### config.mk
export PLATFORM = ihp-sg13g2
export DESIGN_NAME = hazard_scoreboard
export DESIGN_NICKNAME = d
export VERILOG_FILES = /design/src/rtl/hazard_pkg.sv /design/src/rtl/hazard_fwd_sel.sv /design/src/rtl/hazard_scoreboard.sv
export SDC_FILE = /design/constraint.sdc
export NUM_CORES = 1
export LEC_CHECK = 0
export BUFFER_PORTS_ARGS = -buffer_cell sg13g2_buf_2
export CAP_MARGIN = 20
export CORE_ASPECT_RATIO = 1.75
export CORE_MARGIN = 22
export CORE_UTILIZATION = 54
export DETAILED_ROUTE_END_ITERATION = 8
export PLACE_DENSITY = 0.83
export SYNTH_ARGS = -nofsm -noshare
export SYNTH_HDL_FRONTEND = slang
export SYNTH_SLANG_ARGS = --single-unit
### constraint.sdc
create_clock -name clk -period 1.9 [get_ports clk]
set_input_delay 0.095 -clock clk [delete_from_list [all_inputs] [get_ports clk]]
set_output_delay 0.095 -clock clk [all_outputs]
set_load 0.005 [all_outputs]
### src/rtl/hazard_pkg.sv
// Shared encodings for the hazard scoreboard: forwarding selects, stall causes
// and the default register address width.
package hazard_pkg;

    localparam int REG_ADDR_W_DEF = 5;

    typedef enum logic [1:0] {
        FWD_NONE = 2'b00,
        FWD_WB   = 2'b01,
        FWD_MEM  = 2'b10
    } fwd_sel_e;

    typedef enum logic [1:0] {
        CAUSE_NONE   = 2'b00,
        CAUSE_RAW    = 2'b01,
        CAUSE_WAW    = 2'b10,
        CAUSE_STRUCT = 2'b11
    } stall_cause_e;

endpackage

### src/rtl/hazard_fwd_sel.sv
// Execute-stage bypass selector for one source operand; memory stage wins
// over writeback, and register 0 is never forwarded.
module hazard_fwd_sel
    import hazard_pkg::*;
#(
    parameter int REG_ADDR_W = REG_ADDR_W_DEF
) (
    input  logic                  rd_write_m,
    input  logic [REG_ADDR_W-1:0] rd_m,
    input  logic                  rd_write_w,
    input  logic [REG_ADDR_W-1:0] rd_w,
    input  logic [REG_ADDR_W-1:0] rs_e,
    output logic [1:0]            fwd_sel
);

    logic rs_nonzero_s;

    assign rs_nonzero_s = (rs_e != {REG_ADDR_W{1'b0}});

    // Priority select of the youngest producer of rs_e.
    always_comb begin
        fwd_sel = FWD_NONE;
        if (rs_nonzero_s && rd_write_m && (rd_m == rs_e)) begin
            fwd_sel = FWD_MEM;
        end else if (rs_nonzero_s && rd_write_w && (rd_w == rs_e)) begin
            fwd_sel = FWD_WB;
        end else begin
            fwd_sel = FWD_NONE;
        end
    end

endmodule

### src/rtl/hazard_scoreboard.sv
// Pending-write scoreboard and hazard control for out-of-order completing
// long-latency ops. Optional perf counters: define HAZARD_SCOREBOARD_PERF_EN.
module hazard_scoreboard
    import hazard_pkg::*;
#(
    parameter int REG_ADDR_W      = REG_ADDR_W_DEF,
    parameter int NUM_REGS        = 32,
    parameter int MAX_OUTSTANDING = 4,
    parameter int CNT_W           = 3
) (
    input  logic                  clk,
    input  logic                  rst_n,
    input  logic                  issue_valid_d,
    input  logic                  issue_long_d,
    input  logic                  issue_rd_write_d,
    input  logic [REG_ADDR_W-1:0] issue_rd_d,
    input  logic [REG_ADDR_W-1:0] rs1_d,
    input  logic [REG_ADDR_W-1:0] rs2_d,
    input  logic                  rs1_used_d,
    input  logic                  rs2_used_d,
    input  logic                  flush_in,
    input  logic                  complete_valid,
    input  logic [REG_ADDR_W-1:0] complete_rd,
    input  logic                  rd_write_m,
    input  logic                  rd_write_w,
    input  logic [REG_ADDR_W-1:0] rd_m,
    input  logic [REG_ADDR_W-1:0] rd_w,
    input  logic [REG_ADDR_W-1:0] rs1_e,
    input  logic [REG_ADDR_W-1:0] rs2_e,
    input  logic                  mem_valid_f,
    output logic [1:0]            forwarding_rs1_e,
    output logic [1:0]            forwarding_rs2_e,
    output logic                  forwarding_rs1_d,
    output logic                  forwarding_rs2_d,
    output logic                  stall_f,
    output logic                  stall_d,
    output logic                  flush_e,
    output logic [CNT_W-1:0]      outstanding,
    output logic                  sb_error,
    output logic [31:0]           perf_raw_stalls,
    output logic [31:0]           perf_struct_stalls
);

    localparam logic [REG_ADDR_W-1:0] ADDR_ZERO = {REG_ADDR_W{1'b0}};
    localparam logic [CNT_W-1:0]      CNT_ZERO  = {CNT_W{1'b0}};
    localparam logic [CNT_W-1:0]      CNT_ONE   = {{(CNT_W-1){1'b0}}, 1'b1};
    localparam logic [CNT_W-1:0]      CNT_MAX   = CNT_W'(MAX_OUTSTANDING);

    logic [NUM_REGS-1:0] pending_r;
    logic [NUM_REGS-1:0] pending_nxt_s;
    logic [CNT_W-1:0]    outstanding_r;
    logic [CNT_W-1:0]    outstanding_nxt_s;
    logic                sb_error_r;

    logic rs1_fwd_s, rs2_fwd_s;
    logic raw_hit_s, waw_hit_s, struct_hit_s;
    logic stall_d_s, accept_s, alloc_s, complete_ok_s, complete_bad_s;

    // Hazard detection; a same-cycle completion releases RAW through the bypass.
    always_comb begin
        rs1_fwd_s      = complete_valid && (complete_rd == rs1_d) && (rs1_d != ADDR_ZERO);
        rs2_fwd_s      = complete_valid && (complete_rd == rs2_d) && (rs2_d != ADDR_ZERO);
        raw_hit_s      = (rs1_used_d && (rs1_d != ADDR_ZERO) && pending_r[rs1_d] && !rs1_fwd_s) ||
                         (rs2_used_d && (rs2_d != ADDR_ZERO) && pending_r[rs2_d] && !rs2_fwd_s);
        waw_hit_s      = issue_long_d && issue_rd_write_d && (issue_rd_d != ADDR_ZERO) &&
                         pending_r[issue_rd_d];
        struct_hit_s   = issue_long_d && (outstanding_r == CNT_MAX) && !complete_valid;
        stall_d_s      = issue_valid_d && (raw_hit_s || waw_hit_s || struct_hit_s);
        accept_s       = issue_valid_d && !stall_d_s && !flush_in;
        alloc_s        = accept_s && issue_long_d && issue_rd_write_d && (issue_rd_d != ADDR_ZERO);
        complete_ok_s  = complete_valid && (complete_rd != ADDR_ZERO) && pending_r[complete_rd] &&
                         (outstanding_r != CNT_ZERO);
        complete_bad_s = complete_valid && !complete_ok_s;
    end

    // Next scoreboard contents; a bad completion leaves state untouched.
    always_comb begin
        pending_nxt_s = pending_r;
        if (complete_ok_s) begin
            pending_nxt_s[complete_rd] = 1'b0;
        end else begin
            pending_nxt_s[complete_rd] = pending_r[complete_rd];
        end
        if (alloc_s) begin
            pending_nxt_s[issue_rd_d] = 1'b1;
        end else begin
            pending_nxt_s[issue_rd_d] = pending_nxt_s[issue_rd_d];
        end
        case ({alloc_s, complete_ok_s})
            2'b10:   outstanding_nxt_s = outstanding_r + CNT_ONE;
            2'b01:   outstanding_nxt_s = outstanding_r - CNT_ONE;
            default: outstanding_nxt_s = outstanding_r;
        endcase
    end

    // Scoreboard state, outstanding count and sticky protocol error.
    always_ff @(posedge clk or negedge rst_n) begin
        if (!rst_n) begin
            pending_r     <= {NUM_REGS{1'b0}};
            outstanding_r <= CNT_ZERO;
            sb_error_r    <= 1'b0;
        end else begin
            pending_r     <= pending_nxt_s;
            outstanding_r <= outstanding_nxt_s;
            sb_error_r    <= sb_error_r || complete_bad_s;
        end
    end

    hazard_fwd_sel #(.REG_ADDR_W(REG_ADDR_W)) u_fwd_rs1 (
        .rd_write_m (rd_write_m),
        .rd_m       (rd_m),
        .rd_write_w (rd_write_w),
        .rd_w       (rd_w),
        .rs_e       (rs1_e),
        .fwd_sel    (forwarding_rs1_e)
    );

    hazard_fwd_sel #(.REG_ADDR_W(REG_ADDR_W)) u_fwd_rs2 (
        .rd_write_m (rd_write_m),
        .rd_m       (rd_m),
        .rd_write_w (rd_write_w),
        .rd_w       (rd_w),
        .rs_e       (rs2_e),
        .fwd_sel    (forwarding_rs2_e)
    );

    assign forwarding_rs1_d = rs1_fwd_s;
    assign forwarding_rs2_d = rs2_fwd_s;
    assign stall_d          = stall_d_s;
    assign stall_f          = stall_d_s || !mem_valid_f;
    assign flush_e          = stall_d_s;
    assign outstanding      = outstanding_r;
    assign sb_error         = sb_error_r;

`ifdef HAZARD_SCOREBOARD_PERF_EN
    logic [31:0]  perf_raw_r;
    logic [31:0]  perf_struct_r;
    stall_cause_e cause_s;

    // Dominant stall cause; structural only counts when no data hazard exists.
    always_comb begin
        cause_s = CAUSE_NONE;
        if (!stall_d_s) begin
            cause_s = CAUSE_NONE;
        end else if (raw_hit_s) begin
            cause_s = CAUSE_RAW;
        end else if (waw_hit_s) begin
            cause_s = CAUSE_WAW;
        end else begin
            cause_s = CAUSE_STRUCT;
        end
    end

    // Saturating stall counters.
    always_ff @(posedge clk or negedge rst_n) begin
        if (!rst_n) begin
            perf_raw_r    <= 32'h0000_0000;
            perf_struct_r <= 32'h0000_0000;
        end else begin
            if (((cause_s == CAUSE_RAW) || (cause_s == CAUSE_WAW)) && (perf_raw_r != 32'hFFFF_FFFF)) begin
                perf_raw_r <= perf_raw_r + 32'h0000_0001;
            end
            if ((cause_s == CAUSE_STRUCT) && (perf_struct_r != 32'hFFFF_FFFF)) begin
                perf_struct_r <= perf_struct_r + 32'h0000_0001;
            end
        end
    end

    assign perf_raw_stalls    = perf_raw_r;
    assign perf_struct_stalls = perf_struct_r;
`else
    assign perf_raw_stalls    = 32'h0000_0000;
    assign perf_struct_stalls = 32'h0000_0000;
`endif

endmodule
# Yosys cells after proc, flatten, opt, wreduce, memory -nomap -nowiden
# Cells that the tools add are included.
# Widths: inputs -> output; s select.
# totals
regBits	36
input_bits	52
out_inout_bits	77
elab_cells	101
# classes
n_addsub	2
n_lt_le_gt_ge	6
eq_ne	9
muxes	23
n_bitwise	3
reduce_logical	55
# ops
op	n
$bwmux 32	2
$mux 32	2
$logic_and 1x1->1	35
$and 32x32->32	1
$not 32->32	1
$or 32x32->32	1
$eq 5x5->1	6
$reduce_bool 5->1	6
$bmux 1 s5	5
$lt 5x6->1 const B	4
$demux 1 s5	2
$ge 5x1->1 const B	2
$mux 1	9
$logic_not 1->1	7
$pmux 3 s2	1
$logic_or 1x1->1	5
$mux 2	2
$add 3x1->3 const B	1
$eq 3x3->1 const B	1
$reduce_bool 3->1	1
$sub 3x1->3 const B	1
$eq 2x1->1 const B	1
$eq 2x2->1 const B	1
$reduce_bool 2->1	1

# Longest topological paths before layout
# Gate-level depths: netlist (run 1).
# logic_depth
depth_word	17
depth_mapped	13
mapped_depth_nobuf	8

# By module
# From an unflattened synthesis (run 1), not the netlist that was laid out.
# unflattened
cells_unflattened	464
area_unflattened_um2	6620.6
# modules_own_cells
module	n_inst	cells_each	area_each_um2
hazard_scoreboard	1	430	6116.2
hazard_fwd_sel	2	17	252.2

# Least setup slack after synthesis (run 1)
# No wires, ideal clock.
# synth_timing
path_kind	reg2reg
start	register pending_r[15]
end	register pending_r[5]
setup_time_ps	128
arrival_time_ps	1309
required_time_ps	1772
path_slack_ps	464
stages_incl_launch_ff	11
path_buffers	2
synth_period_minus_slack_ps	1436
path_cell_list	dfrbpq_1 > mux4_1 > mux2_1 > and2_1 > or4_1 > a21oi_2 > nand3_1 > buf_4 > or3_1 > buf_4 > o21ai_1
# synth_between
elab_chain_cells	15
elab_cells_between_ends	33
classes_between	mux (14); bitwise (2); reduce/logical (17)
# synth_rtl
item	line	text
start: declaration	hazard_scoreboard.sv:49	logic [NUM_REGS-1:0] pending_r;
start signal: assignment	hazard_scoreboard.sv:99	pending_r <= {NUM_REGS{1'b0}};
start signal: assignment	hazard_scoreboard.sv:103	pending_r <= pending_nxt_s;
parallel branches: the longest is 14 deep, another holds $mux 32	--	
$mux 32 *	hazard_scoreboard.sv:84	if (alloc_s) begin
named net pending_nxt_s[5]	hazard_scoreboard.sv:50	logic [NUM_REGS-1:0] pending_nxt_s;
# Mark *: on every way through the listed nets, which the timed path passes. The select of a mux whose other input is x is not followed.
# A chain may end at the register's enable or synchronous reset.

# Worst setup path in the final report (run 1)
# layout_timing
start	register pending_r[11]
end	register pending_r[23]
# Same word-level chain as after synthesis.

==> impl_metrics.json, run 1 <==
{
  "pwr-share-comb_pct": 21.7,
  "die_h_um": 190,
  "cts_buffers": 9,
  "worstPathMaxFanout": 8,
  "area.growth.synth_to_final_pct": 9.07,
  "grt_pass1_wl_um": 25600,
  "path_class": "reg2reg",
  "switching_power_mw": 0.526,
  "drv_cap": 0,
  "drc_errors": 0,
  "synthCells": 454,
  "yosysMostFrequentCell": "o21ai_1",
  "gp_congestion": 0.590,
  "max_freq_mhz": 569,
  "fin_skew_ns": 0.00250,
  "drive_above_1_share_pct": 15.9,
  "max_stage_delay_ns": 0.28,
  "ant_nets": 0,
  "synth_area_sq_mm": 0.00656,
  "metal2_length_um": 8600,
  "worst_slack_ns": 0.144,
  "cts_resized": 0,
  "wl_per_cell_um": 33.6,
  "final-hold-violation-count": 0,
  "rows": 38,
  "finalNetCount": 582,
  "synthDominantCellAreaShare_pct": 26.1,
  "wl_metal3_um": 6840,
  "slew_headroom_pct": 87.2,
  "drv_fanout": 0,
  "status": "finished, final reports clean",
  "seq_area_frac_synth_pct": 26.1,
  "synthTopCellsByCount": "71 x o21ai_1, 69 x buf_1, 35 x dfrbpq_1, 33 x mux2_1",
  "hpwlAfterDp_um": 14900,
  "required_ns": 1.92,
  "maxUsedRoutingLayer": "Metal4",
  "syn_avg_cell_area_sq_um": 14.4,
  "grt_usage_pct": 9.90,
  "tap_cells": 0,
  "drt-initial-drc-count": 376,
  "power_density_mw_per_mm2": 311,
  "startpoint": "pending_r[11]",
  "port_buffers": 64,
  "clk_latency_ns": 0.17,
  "cp.arrival_ns": 1.77,
  "whs_ns": 0.114,
  "finalPower_mw": 2.22,
  "ir_drop_v": 0.00260,
  "crit_chain": "mux4_1, mux2_1, and2_1, or4_1, a21oi_2, nand3_1, or3_1, o21ai_1",
  "switching_share_pct": 23.6,
  "p_clk_share_pct": 25.3,
  "end_kind": "flip-flop",
  "cpMaxStageDelayCell": "or3_1",
  "yosys_warnings": 1,
  "synth_top_area_cell": "dfrbpq_1",
  "h-tree-depth": 3,
  "synth_area_leaders": "dfrbpq_1 26%, o21ai_1 9.8%, mux2_1 9.1%",
  "setup_tns_ns": 0,
  "instances_no_fill": 533,
  "vias_per_cell": 6.92,
  "cts_root_buf": "buf_8",
  "vias": 3686,
  "stdcell_area_sq_mm": 0.00715,
  "placed_cells_incl_taps": 519,
  "final-setup-viol-count": 0,
  "period_needed_ns": 1.76,
  "hold_class": "in2async",
  "io_pins": 129,
  "utilization_pct": 60.0,
  "startpoint_type": "flip-flop",
  "cts_buffer_depth": 2,
  "placed_area_sq_mm": 0.00691,
  "cts_setup_buffers": 0,
  "p_seq_share_pct": 53.0,
  "grt_start_max_net_pins": 9,
  "grt_pass1_vias": 3344,
  "p_leak_nw": 336,
  "antenna_found_initial": 0,
  "synth_cell_types": 33,
  "die-area_sq_mm": 0.0242,
  "max_slew.worst_pin.slew_ns": 0.320,
  "start_util_pct": 55.0,
  "core_sq_mm": 0.0119,
  "overflow": 0,
  "cts_sinks": 35,
  "wl_metal4_um": 2460,
  "dp_slack_ns": 0.0923,
  "ys_ff_latch": 35,
  "internal-power_mw": 1.70,
  "die_x_um": 127,
  "post-route-period-util_pct": 92.4,
  "worstReg2RegStart": "pending_r[11]",
  "grt_setup_unrepaired": "no",
  "path_clk_slew_ns": 0.03,
  "cts_tree": "built",
  "drv_slew": 0,
  "dr.pass1.iters": 5,
  "synth_ff_type": "dfrbpq_1",
  "drt_wl_total_um": 17900,
  "holdBufCountCts": 0,
  "antennaDiodeCount": 0
}
-- state kept, by name, indices dropped and copies added (netlist names) --
signal,flops
pending_r,31
outstanding,3
sb_error,1
-- power by group through the flow --
stage          sequential (mW)  clock (mW)  combinational [mW]
6_report                  1.18       0.563               0.483
2_1_floorplan             1.16           0               0.357
4_1_cts                   1.18       0.567               0.470
3_3_place_gp              1.18           0               0.453
3_5_place_dp              1.18           0               0.465
5_1_grt                   1.19       0.594               0.524
-- cell families (layout without fill, tap and decap cells) --
| kind of cell | after synthesis | after routing | share of synthesized area, % |
|---|---|---|---|
| AOI/OAI and AO/OA | 91 | 91 | 13.4 |
| other | 1 | 64 | 0.111 |
| DFF | 35 | 35 | 26.1 |
| and+or+nand+nor | 139 | 139 | 20.1 |
| buffers and inverters | 109 | 125 | 16.3 |
| xor gates and xnor gates | 33 | 33 | 7.30 |
| muxes | 46 | 46 | 16.7 |
-- path summary, 6_finish.rpt --
kind                                  end  slack, ns  cells past startpoint
max in group asynchronous  outstanding[1]       1.29                      3
max                         pending_r[23]       0.14                      8
min in group clk                 sb_error       0.24                      3
min reg2reg                outstanding[1]       0.31                      1
min                          pending_r[4]       0.11                      1
max reg2reg                 pending_r[23]       0.14                      8
-- layer usage --
layer	track usage (%)	vias to the layer above
Metal1	-	1673
Metal2	28.1	1714
Metal3	11.8	299
Metal4	1.79	0
Metal5	0	-
-- worst max-delay path, delay by kind of cell, from the launching register on --
family             cells  cell delay [ns]
and+or+nand+nor        4             0.78
muxes                  2             0.37
DFF                    1             0.22
AOI/OAI and AO/OA      2             0.23
-- area by class of cell --
class	instances	area [sq um]
clock buffer	9	212
multi-input combinational	309	3770
tie	64	464
fill	655	4770
timing repair buffer	103	920
clock inverter	5	27.2
inverter	8	45.4
sequential	35	1710
-- layout by cell type, fill, tap and decap left out, types with 10 or more instances in the layout --
master    instances
nor2_1           15
buf_8            12
xor2_1           10
nand2b_1         16
inv_1            12
mux2_1           33
nand3b_1         12
nand2_1          23
nand4_1          12
tielo            64
mux4_1           13
nand3_1          19
nor2b_1          13
buf_1            32
dfrbpq_1         35
o21ai_1          71
xnor2_1          23
buf_2            68
Power figures use the tool's default switching activity.
==> run 2: changes to the inputs <==
--- a/config.mk
+++ b/config.mk
@@ -6,12 +6,11 @@
 export NUM_CORES = 1
 export LEC_CHECK = 0
 export BUFFER_PORTS_ARGS = -buffer_cell sg13g2_buf_2
-export CAP_MARGIN = 20
 export CORE_ASPECT_RATIO = 1.75
 export CORE_MARGIN = 22
 export CORE_UTILIZATION = 54
 export DETAILED_ROUTE_END_ITERATION = 8
-export PLACE_DENSITY = 0.83
+export PLACE_DENSITY_LB_ADDON = 0.1
 export SYNTH_ARGS = -nofsm -noshare
 export SYNTH_HDL_FRONTEND = slang
 export SYNTH_SLANG_ARGS = --single-unit
==> run 2 against run 1 <==
Cell count increased by 0.19%. Clock power about the same. Global-route usage decreased by 0.23 points. First-iteration DRC count decreased by 26%. Combinational power decreased by 1%. Sequential share of layout area about the same. Worst hold slack improved by 0.040 ns. Register-to-register slack improved by 0.02 ns. Die area unchanged. Clock skew decreased by 0.00082 ns. Non-clock buffer count increased by 1. Sequential cell count unchanged. Largest power group unchanged.
==> impl_metrics.json, run 2 (synthesis gave the netlist of run 1 again) <==
{
  "startpoint_type": "flip-flop",
  "port_buffers": 64,
  "post-route-period-util_pct": 91.2,
  "die_h_um": 190,
  "cts_resized": 0,
  "clk_latency_ns": 0.17,
  "slew_headroom_pct": 86.8,
  "cts_setup_buffers": 0,
  "status": "finished, final reports clean",
  "drv_cap": 0,
  "p_leak_nw": 330,
  "largest_reg_flops": 31,
  "wl_metal4_um": 1650,
  "finalNetCount": 583,
  "max_slew.worst_pin.slew_ns": 0.332,
  "drc_errors": 0,
  "setup_tns_ns": 0,
  "fin_skew_ns": 0.00168,
  "rows": 38,
  "final-hold-violation-count": 0,
  "antenna_found_initial": 0,
  "io_pins": 129,
  "drt_wl_total_um": 17100,
  "power_density_mw_per_mm2": 309,
  "vias_per_cell": 6.58,
  "placed_area_sq_mm": 0.00692,
  "worstPathMaxFanout": 8,
  "layout_commonest_cell": "o21ai_1",
  "mostFrequentLayoutCells": "71 x o21ai_1, 70 x buf_2, 64 x tielo",
  "die_x_um": 127,
  "grt_setup_unrepaired": "no",
  "drt-initial-drc-count": 278,
  "ant_nets": 0,
  "die-area_sq_mm": 0.0242,
  "stdcell_area_sq_mm": 0.00716,
  "area.growth.synth_to_final_pct": 9.10,
  "dp_slack_ns": 0.0957,
  "hold_class": "in2async",
  "drv_slew": 0,
  "cts_tree": "built",
  "path_class": "reg2reg",
  "worst_slack_ns": 0.167,
  "grt_pass1_vias": 3425,
  "wl_metal3_um": 7080,
  "cts_sinks": 35,
  "hpwlAfterDp_um": 14400,
  "final-setup-viol-count": 0,
  "cts_buffers": 9,
  "grt_pass1_wl_um": 25200,
  "dr.pass1.iters": 4,
  "cts_root_buf": "buf_8",
  "cp.arrival_ns": 1.76,
  "vias": 3515,
  "overflow": 0,
  "start_util_pct": 55.0,
  "grt_start_max_net_pins": 9,
  "fill_cells": 685,
  "antennaDiodeCount": 0,
  "required_ns": 1.93,
  "tap_cells": 0,
  "holdBufCountCts": 0,
  "gp_congestion": 0.591,
  "cts_buffer_depth": 2,
  "end_kind": "flip-flop",
  "ir_drop_v": 0.00391,
  "wl_per_cell_um": 32.0,
  "core_sq_mm": 0.0119,
  "period_needed_ns": 1.73,
  "regMostFlops": "pending_r",
  "path_clk_slew_ns": 0.03,
  "grt_usage_pct": 9.68,
  "metal2_length_um": 8370,
  "ff2ff_setup_slack_ns": 0.17,
  "h-tree-depth": 3,
  "max_freq_mhz": 577,
  "drive_above_1_share_pct": 16.3,
  "drv_fanout": 0
}
==> run 2: stage by stage <==
stage | hold slack, ns | total power, mW | instances | utilization (%)
after detailed placement | 0.275 | 1.65 | 520 | 58.0
final | 0.154 | 2.21 | 534 | 60.0
after floorplan | 0.192 | 1.52 | 517 | -
after global placement | 0.269 | 1.64 | 520 | 58.0
after global routing | 0.149 | 2.30 | 534 | 60.0
after CTS | 0.156 | 2.21 | 534 | 60.0
==> run 2: worst paths after layout <==
check / to / start / cells after the start
min: pending_r[21] / rst_n / 1
min in group clk: sb_error / complete_valid / 3
max reg2reg: pending_r[3] / pending_r[15] / 8
min reg2reg: sb_error / sb_error / 2
max in group asynchronous: pending_r[18] / rst_n / 3
max: pending_r[3] / pending_r[15] / 8
==> run 2: critical path: stages, from the launching register on <==
cell and delay [ns]:
dfrbpq_1 0.22, mux4_1 0.21, mux2_1 0.16, and2_1 0.09, or4_1 0.22, a21oi_2 0.08
nand3_1 0.17, or3_1 0.30, o21ai_1 0.14
==> run 2: layout make-up <==
cell class	count	area, sq um	share of cell area (%)
clock buffers	9	212	2.97
tie cells	64	464	6.49
repair buffers	104	922	12.9
clock inverters	5	27.2	0.380
inverters	8	45.4	0.634
flip-flops and latches	35	1710	24.0
multi-input cells	309	3770	52.7
==> run 2: metal layers <==
metal / vias to the layer above / global-route usage [%] / part of all wire (%)
Metal1: 1677 / - / -
Metal2: 1635 / 25.9 / 49
Metal3: 201 / 13.2 / 41
Metal4: 2 / 1.21 / 9.7
Metal5: - / 0 / 0.0058
==> run 2: report_power, final <==
group | switching (mW) | internal [mW]
Clock | 0.206 | 0.355
Combinational | 0.239 | 0.237
Sequential | 0.0691 | 1.11
==> run 3: changes to the inputs <==
--- a/config.mk
+++ b/config.mk
@@ -5,10 +5,11 @@
 export SDC_FILE = /design/constraint.sdc
 export NUM_CORES = 1
 export LEC_CHECK = 0
+export ABC_AREA = 1
 export BUFFER_PORTS_ARGS = -buffer_cell sg13g2_buf_2
 export CORE_ASPECT_RATIO = 1.75
 export CORE_MARGIN = 22
-export CORE_UTILIZATION = 54
+export CORE_UTILIZATION = 56
 export DETAILED_ROUTE_END_ITERATION = 8
 export PLACE_DENSITY_LB_ADDON = 0.1
 export SYNTH_ARGS = -nofsm -noshare
==> run 3 against run 2 <==
Non-clock buffer count rose by 4. Worst setup slack better by 0.012 ns. Largest cell class unchanged. Worst hold slack got worse by 0.022 ns. Maximum frequency is 0.72% higher.
==> impl_metrics.json, run 3 <==
{
  "cts_resized": 0,
  "worstReg2RegStart": "pending_r[4]",
  "p_leak_nw": 340,
  "cpMaxStageDelayCell": "nand4_1",
  "startpoint": "pending_r[4]",
  "area.growth.synth_to_final_pct": 7.57,
  "die_h_um": 197,
  "crit_chain": "inv_1, nor3_1, nor2_1, a21oi_1, nor2_2, nand2_1, nor2_2, nor2b_2, nor2b_2, nand4_1, inv_4, buf_1, nand3_1, o21ai_1",
  "grt_start_max_net_pins": 9,
  "path_class": "reg2reg",
  "max_slew.worst_pin.slew_ns": 0.297,
  "grt_usage_pct": 11.5,
  "ir_drop_v": 0.00605,
  "status": "finished, final reports clean",
  "power_density_mw_per_mm2": 347,
  "finalNetCount": 824,
  "cp.arrival_ns": 1.76,
  "placed_cells_incl_taps": 761,
  "end_kind": "flip-flop",
  "final-hold-violation-count": 0,
  "rows": 40,
  "cts_sinks": 35,
  "seq_area_frac_synth_pct": 22.8,
  "start_util_pct": 57.0,
  "drv_fanout": 0,
  "cts_tree": "built",
  "grt_pass1_wl_um": 32400,
  "required_ns": 1.94,
  "crit_end": "pending_r[21]",
  "max_stage_delay_ns": 0.22,
  "drt_wl_total_um": 22100,
  "holdBufCountCts": 0,
  "tap_cells": 0,
  "overflow": 0,
  "synthDominantCellAreaShare_pct": 22.8,
  "instances_no_fill": 775,
  "yosysMostFrequentCell": "nand2_1",
  "hpwlAfterDp_um": 18800,
  "startpoint_type": "flip-flop",
  "largest_reg_flops": 31,
  "drc_errors": 0,
  "synth_top_area_cell": "dfrbpq_1",
  "ff2ff_setup_slack_ns": 0.18,
  "core_sq_mm": 0.0132,
  "synthCells": 693,
  "drive_above_1_share_pct": 15.7,
  "die_x_um": 132,
  "synth_ff_type": "dfrbpq_1",
  "drv_slew": 0,
  "synth_area_leaders": "dfrbpq_1 23%, nand3_1 14%, nand2_1 12%",
  "worstPathMaxFanout": 8,
  "max_freq_mhz": 581,
  "timing.rr.end": "pending_r[21]",
  "io_pins": 129,
  "h-tree-depth": 3,
  "cts_buffer_depth": 2,
  "ant_nets": 0,
  "vias_per_cell": 6.38,
  "final-setup-viol-count": 0,
  "antenna_found_initial": 0,
  "antennaDiodeCount": 0,
  "fin_skew_ns": 0.00441,
  "grt_setup_unrepaired": "no",
  "drv_cap": 0,
  "port_buffers": 64,
  "cts_root_buf": "buf_8",
  "finalPower_mw": 2.81,
  "path_clk_slew_ns": 0.03,
  "worst_slack_ns": 0.180,
  "drt-initial-drc-count": 415,
  "syn_avg_cell_area_sq_um": 10.9,
  "synth_area_sq_mm": 0.00753,
  "mostFrequentLayoutCells": "128 x nand2_1, 114 x nand3_1, 73 x inv_1",
  "clk_latency_ns": 0.17,
  "slew_headroom_pct": 88.1,
  "layout_commonest_cell": "nand2_1",
  "ff2ff_path_depth": 14,
  "die-area_sq_mm": 0.0260,
  "yosys_warnings": 1,
  "ys_ff_latch": 35,
  "post-route-period-util_pct": 90.5,
  "synth_cell_types": 33,
  "wl_per_cell_um": 28.5,
  "setup_tns_ns": 0,
  "vias": 4942,
  "cts_buffers": 9,
  "dr.pass1.iters": 4,
  "dp_slack_ns": 0.103,
  "regMostFlops": "pending_r",
  "period_needed_ns": 1.72,
  "hold_class": "in2reg",
  "gp_congestion": 0.684,
  "grt_pass1_vias": 4532,
  "synthTopCellsByCount": "128 x nand2_1, 114 x nand3_1, 72 x buf_1, 68 x inv_1, 42 x o21ai_1",
  "cts_setup_buffers": 0
}
-- run 3: metrics by stage --
stage | hold WS, ns | cell area, sq um | utilization (%)
6_report | 0.132 | 8100 | 61.3
2_1_floorplan | 0.192 | 7980 | -
3_3_place_gp | 0.274 | 7860 | 59.5
3_5_place_dp | 0.286 | 7860 | 59.5
4_1_cts | 0.123 | 8100 | 61.3
5_1_grt | 0.115 | 8100 | 61.3
-- run 3: report_power, final --
part           switching, mW  internal [mW]  total, mW
Sequential             0.147           1.25       1.40
Clock                  0.226          0.355      0.581
Combinational          0.527          0.304      0.830
Total                  0.899           1.91       2.81
-- run 3: cell families (layout without fill, tap and decap cells) --
group / after synthesis / in the layout / synth area share, %
AOI/OAI and AO/OA: 80 / 80 / 10.2
xor gates and xnor gates: 17 / 17 / 3.28
buffers and inverters: 180 / 199 / 19.8
DFF: 35 / 35 / 22.8
other: 1 / 64 / 0.0964
and+or+nand+nor: 380 / 380 / 43.8
-- run 3: how the worst min path moves through the flow --
stage / startpoint / to / slack (ns) / depth (start not counted)
after floorplan: rst_n / outstanding[0] / 0.19 / 0
after global placement: sb_error / sb_error / 0.27 / 1
after detailed placement: sb_error / sb_error / 0.29 / 1
after CTS: complete_valid / sb_error / 0.12 / 2
after global routing: complete_valid / sb_error / 0.12 / 2
final: complete_valid / sb_error / 0.13 / 2
-- run 3: critical path, delay by kind of cell, from the launching register on --
family	cells	cell delay, ns
and+or+nand+nor	9	0.86
buffers and inverters	3	0.39
DFF	1	0.19
AOI/OAI and AO/OA	2	0.15
-- run 3: layer usage --
metal | global-route usage (%) | routed length [um] | vias to the layer above
Metal4 | 1.15 | 2270 | 0
Metal3 | 14.9 | 8450 | 323
Metal1 | - | - | 2333
Metal5 | 0 | 0 | -
Metal2 | 32.3 | 11300 | 2286
-- run 3: area by class of cell --
type                            instances  area [sq um]
Clock buffer                            9           212
Inverter                               77           454
Tie cell                               64           464
Multi-Input combinational cell        477          4320
Clock inverter                          5          27.2
Timing Repair Buffer                  108           907
Sequential cell                        35          1710
Fill cell                             809          5110
